## src/rtl/multibyte_add_pkg.sv

```systemverilog
// rtl/multibyte_add_pkg.sv - shared types and constants for the sequential multi-byte adder
package multibyte_add_pkg;

  // Controller states
  typedef enum logic [1:0] {
    IDLE = 2'd0,
    BUSY = 2'd1,
    DONE = 2'd2
  } state_t;

  // Width of the single adder slice the word is streamed through
  localparam int BYTE_W = 8;

  // Supported operand sizes, in bytes
  localparam int NBYTES_MIN = 2;
  localparam int NBYTES_MAX = 16;

endpackage

```

## src/rtl/byte_add_stage.sv

```systemverilog
// rtl/byte_add_stage.sv - combinational 8-bit add slice with carry and signed overflow
module byte_add_stage
  import multibyte_add_pkg::*;
(
  input  logic [BYTE_W-1:0] x,
  input  logic [BYTE_W-1:0] y,
  input  logic              ci,
  output logic [BYTE_W-1:0] s,
  output logic              co,
  output logic              ov
);

  logic [BYTE_W:0] full;
  logic            c_msb;

  // Plain ripple add; the carry into the top bit is recovered from the sum bit
  always_comb begin
    full  = {1'b0, x} + {1'b0, y} + {{BYTE_W{1'b0}}, ci};
    s     = full[BYTE_W-1:0];
    co    = full[BYTE_W];
    c_msb = x[BYTE_W-1] ^ y[BYTE_W-1] ^ full[BYTE_W-1];
    ov    = c_msb ^ full[BYTE_W];
  end

endmodule

```

## src/rtl/multibyte_add_seq.sv

```systemverilog
// rtl/multibyte_add_seq.sv - byte-serial wide adder front end (optional SUBTRACT_EN adds a sub port)
module multibyte_add_seq
  import multibyte_add_pkg::*;
#(
  parameter int NBYTES = 4
) (
  input  logic                     clk,
  input  logic                     rst,
  input  logic                     start,
  input  logic [BYTE_W*NBYTES-1:0] a,
  input  logic [BYTE_W*NBYTES-1:0] b,
`ifdef SUBTRACT_EN
  input  logic                     sub,
`endif
  input  logic                     cin,
  output logic                     ready,
  output logic                     busy,
  output logic                     done,
  output logic [BYTE_W*NBYTES-1:0] sum,
  output logic                     cout,
  output logic                     ovf
);

  localparam int W     = BYTE_W * NBYTES;
  localparam int IDX_W = (NBYTES > 1) ? $clog2(NBYTES) : 1;
  localparam logic [IDX_W-1:0] LAST_IDX = IDX_W'(NBYTES - 1);

  state_t           state;
  logic [IDX_W-1:0] idx;
  logic [W-1:0]     a_q;
  logic [W-1:0]     b_q;
  logic             carry;

  logic [W-1:0]       b_in;
  logic               c_in;
  logic [IDX_W+2:0]   bit_off;
  logic [BYTE_W-1:0]  x;
  logic [BYTE_W-1:0]  y;
  logic [BYTE_W-1:0]  s;
  logic               co;
  logic               ov;

  // Subtraction is a+~b+1, so only the latched B and initial carry change
`ifdef SUBTRACT_EN
  assign b_in = sub ? ~b : b;
  assign c_in = sub ? 1'b1 : cin;
`else
  assign b_in = b;
  assign c_in = cin;
`endif

  // Byte lane currently being processed (BYTE_W is 8, so idx*8)
  assign bit_off = {idx, 3'b000};
  assign x       = a_q[bit_off +: BYTE_W];
  assign y       = b_q[bit_off +: BYTE_W];

  byte_add_stage u_stage (
    .x  (x),
    .y  (y),
    .ci (carry),
    .s  (s),
    .co (co),
    .ov (ov)
  );

  // Controller, byte counter, operand capture and sum assembly
  always_ff @(posedge clk) begin
    if (rst) begin
      state <= IDLE;
      idx   <= '0;
      a_q   <= '0;
      b_q   <= '0;
      carry <= 1'b0;
      sum   <= '0;
      cout  <= 1'b0;
      ovf   <= 1'b0;
      ready <= 1'b1;
      busy  <= 1'b0;
      done  <= 1'b0;
    end else begin
      case (state)
        IDLE, DONE: begin
          done <= 1'b0;
          if (start) begin
            a_q   <= a;
            b_q   <= b_in;
            carry <= c_in;
            sum   <= '0;
            idx   <= '0;
            state <= BUSY;
            ready <= 1'b0;
            busy  <= 1'b1;
          end else begin
            state <= IDLE;
            ready <= 1'b1;
            busy  <= 1'b0;
          end
        end
        BUSY: begin
          sum[bit_off +: BYTE_W] <= s;
          carry <= co;
          idx   <= idx + 1'b1;
          if (idx == LAST_IDX) begin
            cout  <= co;
            ovf   <= ov;
            state <= DONE;
            done  <= 1'b1;
            ready <= 1'b1;
            busy  <= 1'b0;
          end
        end
        default: begin
          state <= IDLE;
          ready <= 1'b1;
          busy  <= 1'b0;
          done  <= 1'b0;
        end
      endcase
    end
  end

endmodule

```

## config.mk

```make
export PLATFORM = asap7
export DESIGN_NAME = multibyte_add_seq
export DESIGN_NICKNAME = d
export VERILOG_FILES = /design/src/rtl/multibyte_add_pkg.sv /design/src/rtl/byte_add_stage.sv /design/src/rtl/multibyte_add_seq.sv
export SDC_FILE = /design/constraint.sdc
export NUM_CORES = 1
export LEC_CHECK = 0
export BUFFER_PORTS_ARGS = -buffer_cell BUFx2_ASAP7_75t_R
export CAP_MARGIN = 20
export CORE_ASPECT_RATIO = 1.75
export CORE_MARGIN = 0.75
export CORE_UTILIZATION = 60
export CORNER = WC
export CTS_CLUSTER_DIAMETER = 30
export DETAILED_ROUTE_END_ITERATION = 8
export PLACE_DENSITY = 0.94
export SYNTH_ARGS = -nofsm -noshare
export SYNTH_HDL_FRONTEND = slang
export SYNTH_HIERARCHICAL = 1
export SYNTH_MINIMUM_KEEP_SIZE = 0
export SYNTH_SLANG_ARGS = --single-unit
```

## constraint.sdc

```tcl
# times in ps, capacitances in fF
create_clock -name clk -period 1943 [get_ports clk]
set_clock_uncertainty 5 [all_clocks]
set_input_delay 194.3 -clock clk [delete_from_list [all_inputs] [get_ports clk]]
set_output_delay 194.3 -clock clk [all_outputs]
set_load 2 [all_outputs]
```

# == Word level (Yosys, flattened, before mapping) ==
# Index checks and enable logic that the tools add are counted.
# W data, S select, Z words.
# classes
n_mul,0
n_lt_le_gt_ge,0
bitwise,4
n_addsub,4
n_shift,4
reduce_logical,7
n_eq_ne,5
n_mux,16
div,0
# ops
op,count
$pmux W32 S2,1
$shiftx A32 B6 Y8,2
$bwmux W32,1
$mux W32,1
$shift A8 B7 Y32 const A,1
$shiftx A8 B7 Y32,1
$add A8 B8 Y9,1
$add A9 B1 Y9,1
$pmux W2 S2,2
$neg A5 Y7,1
$mux W1,6
$pmux W1 S2,3
$reduce_and A2 Y1,3
$eq A2 B2 Y1 const B,2
$mux W2,2
$ne A2 B2 Y1 const B,2
$reduce_or A2 Y1,2
$xor A1 B1 Y1,3
$add A2 B1 Y2 const B,1
$eq A2 B1 Y1 const B,1
$logic_not A2 Y1,1
$reduce_bool A2 Y1,1
$not A1 Y1,1
# totals
in_bits,68
reg_bits,106
mem_bits_ro,0
latch_bits,0
mem_bits_rw,0
memories,0
output_inout_bits,37

# == Logic depth before layout (Yosys ltp) ==
# Gate-level depths: netlist of the first run.
# depth
depth_word,6
mapped_depth,18

# == By module ==
# The synthesis of the first run kept the hierarchy.
# modules_own_cells
module,cells_each,instances,area_each_um2
multibyte_add_seq,585,1,73.294
byte_add_stage,45,1,5.278

# == Least setup slack after synthesis of the first run ==
# OpenSTA, ideal clock, no wires.
# synth_timing
path_type,register to register
startpoint,register idx[0]
endpoint,register ovf
synth_period_minus_slack_ps,811.4
path_slack_ps,1131.6
stages_incl_launch_ff,19
n_path_buf,4
arrival_time_ps,798.0
cell_sequence,DFFHQNx1 -> BUFx6f -> BUFx3 -> BUFx2 -> OA211x2 -> AO21x1 -> FAx1 -> INVx1 -> FAx1 -> INVx1 -> FAx1 -> INVx1 -> MAJx2 -> MAJx2 -> MAJx2 -> MAJx2 -> XOR2x1 -> OA211x2 -> BUFx2
# synth_between
elab_chain_len,5
word_cells_on_any_way,9
# synth_lines
element,line_no,source
"start, declared",multibyte_add_seq.sv:29,logic [IDX_W-1:0] idx;
"start signal, assigned",multibyte_add_seq.sv:102,idx <= idx + 1'b1;
$shiftx A32 B6 Y8 *,multibyte_add_seq.sv:55,assign y = b_q[bit_off +: BYTE_W];
named net y[0],multibyte_add_seq.sv:38,logic [BYTE_W-1:0] y;
$add A8 B8 Y9 *,byte_add_stage.sv:18,"full = {1'b0, x} + {1'b0, y} + {{BYTE_W{1'b0}}, ci};"
$add A9 B1 Y9 *,byte_add_stage.sv:18,
$xor A1 B1 Y1,byte_add_stage.sv:21,c_msb = x[BYTE_W-1] ^ y[BYTE_W-1] ^ full[BYTE_W-1];
$xor A1 B1 Y1 *,byte_add_stage.sv:22,ov = c_msb ^ full[BYTE_W];
named net ov,multibyte_add_seq.sv:41,logic ov;
"end signal, assigned",multibyte_add_seq.sv:105,ovf <= ov;
"end, declared",multibyte_add_seq.sv:21,output logic ovf
# The timed path passes the listed nets; every way through them passes the cells marked *.
# A chain may end at the register's enable or synchronous reset.

# == Worst setup path in the final report of the first run ==
# layout_timing
startpoint,register idx[0]
endpoint,register sum[23]
# layout_between
elab_chain_len,6
word_cells_on_any_way,9
# layout_lines
element,line_no,source
$shiftx A32 B6 Y8,multibyte_add_seq.sv:54,assign x = a_q[bit_off +: BYTE_W];
named net x[0],multibyte_add_seq.sv:37,logic [BYTE_W-1:0] x;
$add A8 B8 Y9,byte_add_stage.sv:18,
$add A9 B1 Y9,byte_add_stage.sv:18,
named net s[7],multibyte_add_seq.sv:39,logic [BYTE_W-1:0] s;
$shiftx A8 B7 Y32,multibyte_add_seq.sv:100,sum[bit_off +: BYTE_W] <= s;
$bwmux W32,multibyte_add_seq.sv:100,
$pmux W32 S2,multibyte_add_seq.sv:81,case (state)
"end signal, assigned by index",multibyte_add_seq.sv:100,
"end, declared",multibyte_add_seq.sv:19,"output logic [BYTE_W*NBYTES-1:0] sum,"
# The timed path passes the listed nets, and every way through them passes these cells.

==> results of run 1 <==
## area by class of cell
type,count,area (µm²),area share
Clock buffer,12,1.44,0.0172
Sequential cell,105,30.6,0.365
Timing Repair Buffer,108,7.92,0.0943
Clock inverter,4,0.904,0.0108
Inverter,69,3.09,0.0368
Tap cell,110,3.21,0.0382
Multi-Input combinational cell,349,36.8,0.438
## cell families after synthesis
logic type	synth area share
AOI/OAI and AO/OA	0.239
DFF	0.390
adders and majority gates	0.0178
and+or+nand+nor	0.188
buffers and inverters	0.143
xor gates and xnor gates	0.0228
## cells in the final DEF (no fill, tap or decap), types with 3 or more instances in the layout
master      n
BUFx4       9
BUFx2     107
OA21x2      3
FAx1        3
AOI21x1    28
OR2x2      34
OR3x1      25
AO22x2      8
AND4x1      3
OAI21x1    16
DFFHQNx1  104
MAJx2       6
INVx1      66
OA211x2    85
XNOR2x2     7
AO21x1     19
NAND2x1    94
## power by group
group          switching [mW]  leakage (nW)  internal (mW)
clock                  0.0174          33.7         0.0121
combinational          0.0126           690         0.0112
sequential            0.00252           286         0.0541
total                  0.0325          1010         0.0774
## worst paths after layout
| kind | from | endpoint | depth (start not counted) |
|---|---|---|---|
| setup reg to reg | idx[0]$_SDFFE_PP0P_ | sum[23]$_SDFFE_PP0P_ | 17 |
| setup / recovery | idx[0]$_SDFFE_PP0P_ | sum[23]$_SDFFE_PP0P_ | 17 |
| hold / removal | done$_SDFFE_PP0P_ | done$_SDFFE_PP0P_ | 1 |
| hold reg to reg | done$_SDFFE_PP0P_ | done$_SDFFE_PP0P_ | 1 |
## metrics by stage
stage | util | hold slack (ps) | setup slack (ps) | std cells
finish | 0.654 | 86.5 | 978 | 757
global route | 0.654 | 86.9 | 945 | 757
CTS | 0.654 | 85.2 | 985 | 757
detailed placement | 0.636 | 85.3 | 991 | 741
global placement | 0.636 | 85.6 | 1012 | 741
floorplan | - | 77.9 | 1132 | 630
## per-layer routing
| metal | wire length, µm | vias to the layer above | track usage |
|---|---|---|---|
| M5 | 60 | 0 | 0.0349 |
| M3 | 807 | 266 | 0.239 |
| M7 | 0 | - | 0 |
| M1 | - | 2034 | - |
| M2 | 444 | 2704 | 0.194 |
| M4 | 89 | 65 | 0.0197 |
| M6 | 0 | 0 | 0 |
## synthesized netlist by cell type
| cell | count | share of area |
|---|---|---|
| INVx1 | 67 | 0.037 |
| OR3x2 | 1 | 0.0013 |
| AO22x2 | 8 | 0.015 |
| XOR2x2 | 2 | 0.0041 |
| XNOR2x1 | 1 | 0.0022 |
| NOR2x2 | 2 | 0.0037 |
| AND3x2 | 1 | 0.0013 |
| BUFx2 | 97 | 0.090 |
| BUFx6f | 3 | 0.0056 |
| OAI21x1 | 16 | 0.024 |
| AND4x1 | 3 | 0.0039 |
| OA211x2 | 85 | 0.13 |
| OR2x2 | 34 | 0.038 |
| XOR2x1 | 1 | 0.0022 |
| NAND2x2 | 1 | 0.0019 |
| NOR2x1 | 2 | 0.0022 |
| INVx3 | 2 | 0.0019 |
| AO221x1 | 2 | 0.0037 |
| OA21x2 | 3 | 0.0039 |
| OR3x1 | 25 | 0.028 |
| AOI21x1 | 28 | 0.042 |
| XNOR2x2 | 7 | 0.014 |
| FAx1 | 3 | 0.0078 |
| AND3x1 | 2 | 0.0022 |
| NAND2x1 | 94 | 0.10 |
| AOI211x1 | 1 | 0.0022 |
| MAJx2 | 6 | 0.010 |
| BUFx3 | 7 | 0.0078 |
| AO21x1 | 19 | 0.021 |
| AND2x2 | 1 | 0.0011 |
| OAI22x1 | 1 | 0.0019 |
| DFFHQNx1 | 105 | 0.39 |
## sequential cells by signal, summed over array words and instances (netlist names)
register  count
sum          32
b_q          32
a_q          32
state         2
carry         1
ready         1
cout          1
ovf           1
done          1
idx           2
==> qor.yml, run 1 <==
outcome:
  status: "completed"
placement:
  placed_area_um2: 81.6
  port_buffers: 104
  dpl.hpwl_um: 1100
  gp_congestion: 0.559
timing:
  hold_viol_final: 0
  worst_pin_slew_ps: 274
  timing.fmax_mhz: 1040
  slew-limit-headroom: 0.144
  rsz0062_at_grt: "no"
  finalSetupViolCount: 0
  drv_slew: 0
  fin_tns_setup_ps: 0
  finalCriticalPeriod_ps: 965
  min_period_over_period: 0.497
pwr:
  finalPower_mw: 0.111
  vdd_drop_max_uv: 520
  cellLeakagePower_nw: 1010
  p_per_area_mw_per_mm2: 1320
setup_path:
  crit_required_ps: 2016
  crit_family: "adder cells"
  crit_chain: "BUFx2, INVx3, OAI21x1, AO21x1, FAx1, INVx1, FAx1, INVx1, FAx1, INVx1, MAJx2, MAJx2, MAJx2, MAJx2, XNOR2x1, NAND2x1, AOI21x1"
  cp-start-kind: "flip-flop"
  worst_path_max_delay_cell: "DFFHQNx2"
  critical_path_class: "reg -> reg"
  crit_buf_inv: 5
  crit_path_end_kind: "flip-flop"
  crit_top_cell: "MAJx2"
  critPathMaxStageDelay_ps: 135
  worstPathMaxFanout: 41
  reg2reg_setup_slack_ps: 978
  critical_path_arrival_ps: 1038
global_route:
  grt_pass1_vias: 5006
  grt_max_degree: 88
  grt_pass1_wl_um: 2230
  grt_usage: 0.102
  gr-total-overflow: 0
drt:
  dr.pass1.iters: 3
  vias: 5069
  ant_nets: 0
  drtIter0Drc: 161
  wirelength_um: 1400
  via_per_inst: 6.70
  post-route-drc-count: 0
  wl_per_cell_um: 1.85
final_layout:
  n_antenna_cell: 0
  layout-drive-gt1-share: 0.431
  fin_nets: 713
  syn_to_final_growth_pct: 6.85
  postLayoutCellArea_um2: 84.0
  fillers: 640
floorplanning:
  initial_utilization: 0.612
  io_pins: 105
  die_area_um2: 169
  dieHeight_um: 16.6
  rows: 55
  core_area_um2: 128
  die_x_um: 10.2
clock_tree:
  cts_sinks: 105
  cts_tree: "done"
  cts-root-buf: "BUFx4"
  clk_pin_slew_ps: 49
  cts_setup_buffers: 0
  cts_buffer_depth: 2
  htree_levels: 3
  cts_resized: 0
  hold_buffers: 0
  clk_latency_ps: 97
  cts_buffers: 9
synth:
  ys_seq_area_frac: 0.390
  synthesis.area_um2: 78.6
  synthDistinctLibCells: 32
  syn_nets: 701
  avgSynthCellArea_um2: 0.125
  yosys_register_bits: 105
  postSynthCellCount: 630
  synth_warnings: 33
hold_path:
  hp-class: "reg -> reg"
job:
  max_cap_viol_count: 0
No activity file was read; power rests on OpenSTA's default activity.
==> run 2, diff against run 1 <==
ABC_AREA = 1   (was default)
CORE_UTILIZATION = 52   (was 60)
PLACE_DENSITY = 0.88   (was 0.94)
clock period = 840 ps   (was 1943 ps; I/O delays follow)
==> run 2 against run 1 <==
Net effect:
- fmax is 29% higher
- first-iteration DRC count down 0.62%
- sequential cell count is the same
- largest cell class unchanged
- global-route usage down 0.55 points
- largest power group unchanged
- area after synthesis up 0.11%
- highest routed layer unchanged
- count of clock-buffer cells in the layout down 1
- clock power increased by 140%
- worst setup slack worse by 890 ps
- critical path depth down 2
- worst hold slack got worse by 80 ps
==> qor.yml, run 2 <==
drt:
  ant_nets: 0  # unchanged
  post-route-drc-count: 0  # unchanged
  vias: 5234  # was 5069
  via_per_inst: 6.39  # was 6.70
  dr.pass1.iters: 4  # was 3
  drtIter0Drc: 160  # was 161
  wl_per_cell_um: 1.79  # was 1.85 µm
  wirelength_um: 1470  # was 1400 µm
setup_path:
  worst_path_max_delay_cell: "DFFHQNx1"  # was DFFHQNx2
  crit_required_ps: 908  # was 2016 ps
  worstPathMaxFanout: 12  # was 41
  crit_chain: "INVx2, NOR2x2, AOI22x1, OAI21x1, FAx1, INVx1, FAx1, INVx3, FAx1, AOI21x1, AOI21x1, OAI21x1, XNOR2x2, NAND3x1, AOI21x1"  # was BUFx2, INVx3, OAI21x1, AO21x1, FAx1, INVx1, FAx1, INVx1, FAx1, INVx1, MAJx2, MAJx2, MAJx2, MAJx2, XNOR2x1, NAND2x1, AOI21x1
  critical_path_arrival_ps: 819  # was 1038 ps
  critPathMaxStageDelay_ps: 120  # was 135 ps
  critical_path_class: "reg -> reg"  # unchanged
  crit_family: "compound AO/OA/AOI/OAI gates"  # was adder cells
  cp-start-kind: "flip-flop"  # unchanged
  crit_buf_inv: 3  # was 5
  crit_path_end_kind: "flip-flop"  # unchanged
synth:
  synth_warnings: 33  # unchanged
  yosys_register_bits: 105  # unchanged
  avgSynthCellArea_um2: 0.130  # was 0.125 µm²
  synthTopCellsByCount: "122 x OA21x2, 105 x DFFHQNx1, 101 x INVx1, 65 x AOI21x1, 60 x NAND2x1"  # was 105 x DFFHQNx1, 97 x BUFx2, 94 x NAND2x1, 85 x OA211x2, 67 x INVx1
  syn_nets: 677  # was 701
  ys.flop_type: "DFFHQNx1"  # unchanged
  async_flop_share: 0  # unchanged
  synthDistinctLibCells: 30  # was 32
  synth_top_cell_by_area: "DFFHQNx1"  # unchanged
  synthTopCellsByArea: "DFFHQNx1 39%, OA21x2 16%, AOI21x1 9.6%"  # was DFFHQNx1 39%, OA211x2 13%, NAND2x1 10%
  postSynthCellCount: 606  # was 630
  yosysMostFrequentCell: "OA21x2"  # was DFFHQNx1
  synthesis.area_um2: 78.7  # was 78.6 µm²
  yosysTopAreaCellShare: 0.389  # was 0.390
  ys_seq_area_frac: 0.389  # was 0.390
floorplanning:
  initial_utilization: 0.523  # was 0.612
  core_area_um2: 150  # was 128 µm²
  die_x_um: 10.8  # was 10.2 µm
  rows: 60  # was 55
  dieHeight_um: 17.8  # was 16.6 µm
  die_area_um2: 192  # was 169 µm²
  io_pins: 105  # unchanged
final_layout:
  n_antenna_cell: 0  # unchanged
  fin_nets: 765  # was 713
  final_common_cell: "OA21x2"  # was BUFx2
  mostFrequentLayoutCells: "122 x OA21x2, 115 x BUFx2, 105 x DFFHQNx1"  # was 107 x BUFx2, 104 x DFFHQNx1, 94 x NAND2x1
  layout-drive-gt1-share: 0.402  # was 0.431
  reg_top3: "a_q x32, b_q x32, sum x32"  # unchanged
  postLayoutCellArea_um2: 89.8  # was 84.0 µm²
  syn_to_final_growth_pct: 14.2  # was 6.85%
  fillers: 791  # was 640
timing:
  finalSetupViolCount: 0  # unchanged
  timing.fmax_mhz: 1330  # was 1040 MHz
  fin_tns_setup_ps: 0  # unchanged
  hold_viol_final: 0  # unchanged
  finalCriticalPeriod_ps: 751  # was 965 ps
  drv_slew: 0  # unchanged
  slew-limit-headroom: 0.190  # was 0.144
  worst_pin_slew_ps: 259  # was 274 ps
  rsz0062_at_grt: "no"  # unchanged
  min_period_over_period: 0.894  # was 0.497
placement:
  port_buffers: 104  # unchanged
  dpl.hpwl_um: 1190  # was 1100 µm
  placed_area_um2: 87.5  # was 81.6 µm²
  gp_congestion: 0.543  # was 0.559
global_route:
  grt_max_degree: 56  # was 88
  grt_pass1_wl_um: 2350  # was 2230 µm
  grt_pass1_vias: 5227  # was 5006
  gr-total-overflow: 0  # unchanged
  grt_usage: 0.0967  # was 0.102
pwr:
  cellLeakagePower_nw: 1050  # was 1010 nW
  vdd_drop_max_uv: 1020  # was 520 µV
  p_per_area_mw_per_mm2: 2980  # was 1320 mW/mm²
clock_tree:
  cts_resized: 0  # unchanged
  cts_sinks: 105  # unchanged
  cts_setup_buffers: 0  # unchanged
  hold_buffers: 0  # unchanged
  cts_buffer_depth: 2  # unchanged
  clk_latency_ps: 100  # was 97 ps
  htree_levels: 3  # unchanged
  cts-root-buf: "BUFx4"  # unchanged
  clk_pin_slew_ps: 50  # was 49 ps
  cts_tree: "done"  # unchanged
  cts_buffers: 9  # unchanged
hold_path:
  hp-class: "in -> reg"  # was reg -> reg
job:
  max_cap_viol_count: 0  # unchanged
outcome:
  status: "completed"  # unchanged
## run 2: changes by cell type after synthesis, moves of 25 or more
cell | before | now
BUFx2 | 97 | 23
INVx1 | 67 | 101
NAND2x1 | 94 | 60
NAND3x1 | 0 | 25
AOI21x1 | 28 | 65
OR2x2 | 34 | 8
OA211x2 | 85 | 1
OA21x2 | 3 | 122
## run 2: path summary, 6_finish.rpt
| check | cells past startpoint | slack, ps | from | endpoint |
|---|---|---|---|---|
| max | 15 | 89 | idx[0]$_SDFFE_PP0P_ | sum[23]$_SDFFE_PP0P_ |
| min | 2 | 7 | b[31] | b_q[31]$_SDFFE_PP0P_ |
| max reg2reg | 15 | 89 | idx[0]$_SDFFE_PP0P_ | sum[23]$_SDFFE_PP0P_ |
| min reg2reg | 1 | 73 | ready$_SDFFE_PP1P_ | ready$_SDFFE_PP1P_ |
## run 2: stage by stage
stage          worst slack, ps  total power [mW]  utilization  hold slack, ps  std cells
6_report                  89.1             0.268        0.597            7.02        819
4_1_cts                   91.9             0.268        0.597            6.03        819
5_1_grt                   59.3             0.275        0.597            1.92        819
3_3_place_gp               124             0.202        0.581            73.3        803
2_1_floorplan              101             0.192            -            69.4        606
3_5_place_dp               102             0.203        0.581            73.5        803
## run 2: worst register-to-register path, stage by stage, from the launching register on
cell and delay [ps]:
DFFHQNx1 120, INVx2 56, NOR2x2 61, AOI22x1 40
OAI21x1 30, FAx1 39, INVx1 28, FAx1 62
INVx3 31, FAx1 55, AOI21x1 32, AOI21x1 30
OAI21x1 28, XNOR2x2 63, NAND3x1 24, AOI21x1 22
## run 2: layout make-up
cell class	instances	area, µm²	share of cell area
Sequential cell	105	30.6	0.341
Inverter	106	4.81	0.0536
Multi-Input combinational cell	357	40.1	0.447
Tap cell	120	3.50	0.0390
Timing Repair Buffer	115	8.40	0.0935
Clock inverter	5	0.948	0.0106
Clock buffer	11	1.43	0.0159
## run 2: report_power, final
part	internal (mW)	switching, mW	total (mW)	leakage, nW
Combinational	0.0277	0.0409	0.0693	731
Sequential	0.125	0.00334	0.129	285
Clock	0.0288	0.0406	0.0694	34.5
Total	0.182	0.0848	0.268	1050
## run 2: cell families after synthesis
group           Yosys count  synth area share
simple gates            115             0.156
flops                   105             0.389
compound gates          229             0.325
xor+xnor                 10            0.0213
buf+inv                 144             0.101
fa+ha+maj                 3           0.00778
## run 2: metal layers
metal | up-vias | routed length, µm | global-route usage | part of all wire
M4 | 72 | 79 | 0.0154 | 0.054
M6 | 0 | 0 | 0 | 0
M7 | - | 0 | 0 | 0
M2 | 2792 | 455 | 0.177 | 0.31
M3 | 245 | 871 | 0.233 | 0.59
M5 | 0 | 63 | 0.0349 | 0.043
M1 | 2125 | - | - | -
==> run 3, diff against run 2 <==
ABC_AREA = default   (was 1)
CORE_ASPECT_RATIO = 0.75   (was 1.75)
==> run 3 against run 2 <==
Net effect:
- worst hold slack better by 17 ps
- highest routed layer unchanged
- sequential cell count did not move
- first-iteration DRC count is 11% lower
- count of clock-buffer cells in the layout grew 1
- routed wire length is 4.6% lower
- worst setup slack lost 42 ps
- cell area shrank 7.4%
==> qor.yml, run 3 (synthesis gave the netlist of run 1 again) <==
drt:
  post-route-drc-count: 0  # unchanged
  via_per_inst: 6.95  # was 6.39
  wl_per_cell_um: 1.92  # was 1.79 µm
  dr.pass1.iters: 3  # was 4
  wirelength_um: 1400  # was 1470 µm
  ant_nets: 0  # unchanged
  drtIter0Drc: 143  # was 160
  vias: 5091  # was 5234
final_layout:
  n_antenna_cell: 0  # unchanged
  reg_top3: "a_q x32, b_q x32, sum x32"  # unchanged
  mostFrequentLayoutCells: "113 x BUFx2, 104 x DFFHQNx1, 94 x NAND2x1"  # was 122 x OA21x2, 115 x BUFx2, 105 x DFFHQNx1
  syn_to_final_growth_pct: 5.84  # was 14.2%
  fillers: 740  # was 791
  final_common_cell: "BUFx2"  # was OA21x2
  fin_nets: 720  # was 765
  layout-drive-gt1-share: 0.437  # was 0.402
floorplanning:
  die_x_um: 15.7  # was 10.8 µm
  rows: 39  # was 60
  io_pins: 105  # unchanged
  die_area_um2: 191  # was 192 µm²
  dieHeight_um: 12.1  # was 17.8 µm
  core_area_um2: 149  # was 150 µm²
  initial_utilization: 0.527  # was 0.523
clock_tree:
  cts_buffer_depth: 2  # unchanged
  cts_sinks: 105  # unchanged
  hold_buffers: 0  # unchanged
  cts_setup_buffers: 0  # unchanged
  cts_resized: 0  # unchanged
  cts_buffers: 9  # unchanged
  clk_latency_ps: 98  # was 100 ps
  htree_levels: 3  # unchanged
  cts_tree: "done"  # unchanged
  clk_pin_slew_ps: 46  # was 50 ps
  cts-root-buf: "BUFx4"  # unchanged
outcome:
  status: "completed"  # unchanged
placement:
  port_buffers: 104  # unchanged
  gp_congestion: 0.559  # was 0.543
  dpl.hpwl_um: 1070  # was 1190 µm
timing:
  finalSetupViolCount: 0  # unchanged
  drv_slew: 0  # unchanged
  worst_pin_slew_ps: 270  # was 259 ps
  slew-limit-headroom: 0.155  # was 0.190
  finalCriticalPeriod_ps: 793  # was 751 ps
  min_period_over_period: 0.944  # was 0.894
  fin_tns_setup_ps: 0  # unchanged
  hold_viol_final: 0  # unchanged
  rsz0062_at_grt: "no"  # unchanged
  timing.fmax_mhz: 1260  # was 1330 MHz
pwr:
  internal_power_mw: 0.181  # was 0.182 mW
  switching_share: 0.288  # was 0.317
  p_switching_mw: 0.0737  # was 0.0848 mW
  power.share.sequential: 0.511  # was 0.482
  cellLeakagePower_nw: 1020  # was 1050 nW
  vdd_drop_max_uv: 1060  # was 1020 µV
  finalPower_mw: 0.256  # was 0.268 mW
  p_per_area_mw_per_mm2: 3080  # was 2980 mW/mm²
  p_comb_frac: 0.220  # was 0.259
  clkPwrFrac: 0.269  # was 0.259
setup_path:
  worstPathMaxFanout: 17  # was 12
  critical_path_arrival_ps: 862  # was 819 ps
  crit_required_ps: 909  # was 908 ps
  crit_family: "adder cells"  # was compound AO/OA/AOI/OAI gates
  critPathMaxStageDelay_ps: 122  # was 120 ps
  crit_buf_inv: 3  # unchanged
  worst_path_max_delay_cell: "DFFHQNx2"  # was DFFHQNx1
  crit_chain: "BUFx2, NAND2x1, OA211x2, AO21x1, FAx1, INVx1, FAx1, INVx1, MAJx2, MAJx2, MAJx2, MAJx2, XNOR2x1, NAND2x1, AOI21x1"  # was INVx2, NOR2x2, AOI22x1, OAI21x1, FAx1, INVx1, FAx1, INVx3, FAx1, AOI21x1, AOI21x1, OAI21x1, XNOR2x2, NAND3x1, AOI21x1
  critical_path_class: "reg -> reg"  # unchanged
  crit_top_cell: "MAJx2"
  crit_path_end_kind: "flip-flop"  # unchanged
  cp-start-kind: "flip-flop"  # unchanged
hold_path:
  hp-class: "in -> reg"  # unchanged
global_route:
  grt_max_degree: 52  # was 56
  grt_pass1_vias: 4870  # was 5227
  gr-total-overflow: 0  # unchanged
  grt_pass1_wl_um: 2270  # was 2350 µm
  grt_usage: 0.0916  # was 0.0967
job:
  max_cap_viol_count: 0  # unchanged
## run 3: per-layer routing
metal / GRT usage / up-vias / wire [µm]
M3: 0.168 / 310 / 644
M1: - / 2050 / -
M7: 0 / - / 0
M4: 0.0341 / 54 / 152
M5: 0.0239 / 0 / 40
M2: 0.224 / 2677 / 564
M6: 0 / 0 / 0
## run 3: final timing paths
check / startpoint / cells past startpoint / slack (ps) / end
worst max-delay path: idx[0]$_SDFFE_PP0P_ / 15 / 47 / sum[23]$_SDFFE_PP0P_
worst min-delay path: b[19] / 2 / 24 / b_q[19]$_SDFFE_PP0P_
worst max register to register: idx[0]$_SDFFE_PP0P_ / 15 / 47 / sum[23]$_SDFFE_PP0P_
worst min register to register: done$_SDFFE_PP0P_ / 1 / 83 / done$_SDFFE_PP0P_
## run 3: through the flow
step	cell area (µm²)	setup WS, ps	std cells	hold WS, ps	utilization
final	83.2	46.9	732	23.7	0.558
after global routing	83.2	21.4	732	14.5	0.558
after CTS	83.2	49.5	732	19.3	0.558
after detailed placement	81.2	58.7	716	84.1	0.545
after global placement	81.2	71.9	716	81.8	0.545
after floorplan	78.6	28.6	630	77.9	-
## run 3: power groups by stage
| stage | sequential [mW] | combinational [mW] | clock [mW] |
|---|---|---|---|
| 6_report | 0.131 | 0.0562 | 0.0690 |
| 5_1_grt | 0.131 | 0.0590 | 0.0732 |
| 4_1_cts | 0.131 | 0.0562 | 0.0698 |
| 3_5_place_dp | 0.136 | 0.0560 | 0 |
| 3_3_place_gp | 0.136 | 0.0551 | 0 |
| 2_1_floorplan | 0.135 | 0.0531 | 0 |
## run 3: cell type report
| cell class | count | area, µm² | area share |
|---|---|---|---|
| flip-flops and latches | 105 | 30.6 | 0.368 |
| repair buffers | 115 | 8.44 | 0.102 |
| clock inverters | 4 | 0.379 | 0.00456 |
| clock buffers | 12 | 1.59 | 0.0191 |
| well taps | 78 | 2.27 | 0.0273 |
| multi-input cells | 349 | 36.8 | 0.442 |
| inverters | 69 | 3.09 | 0.0372 |
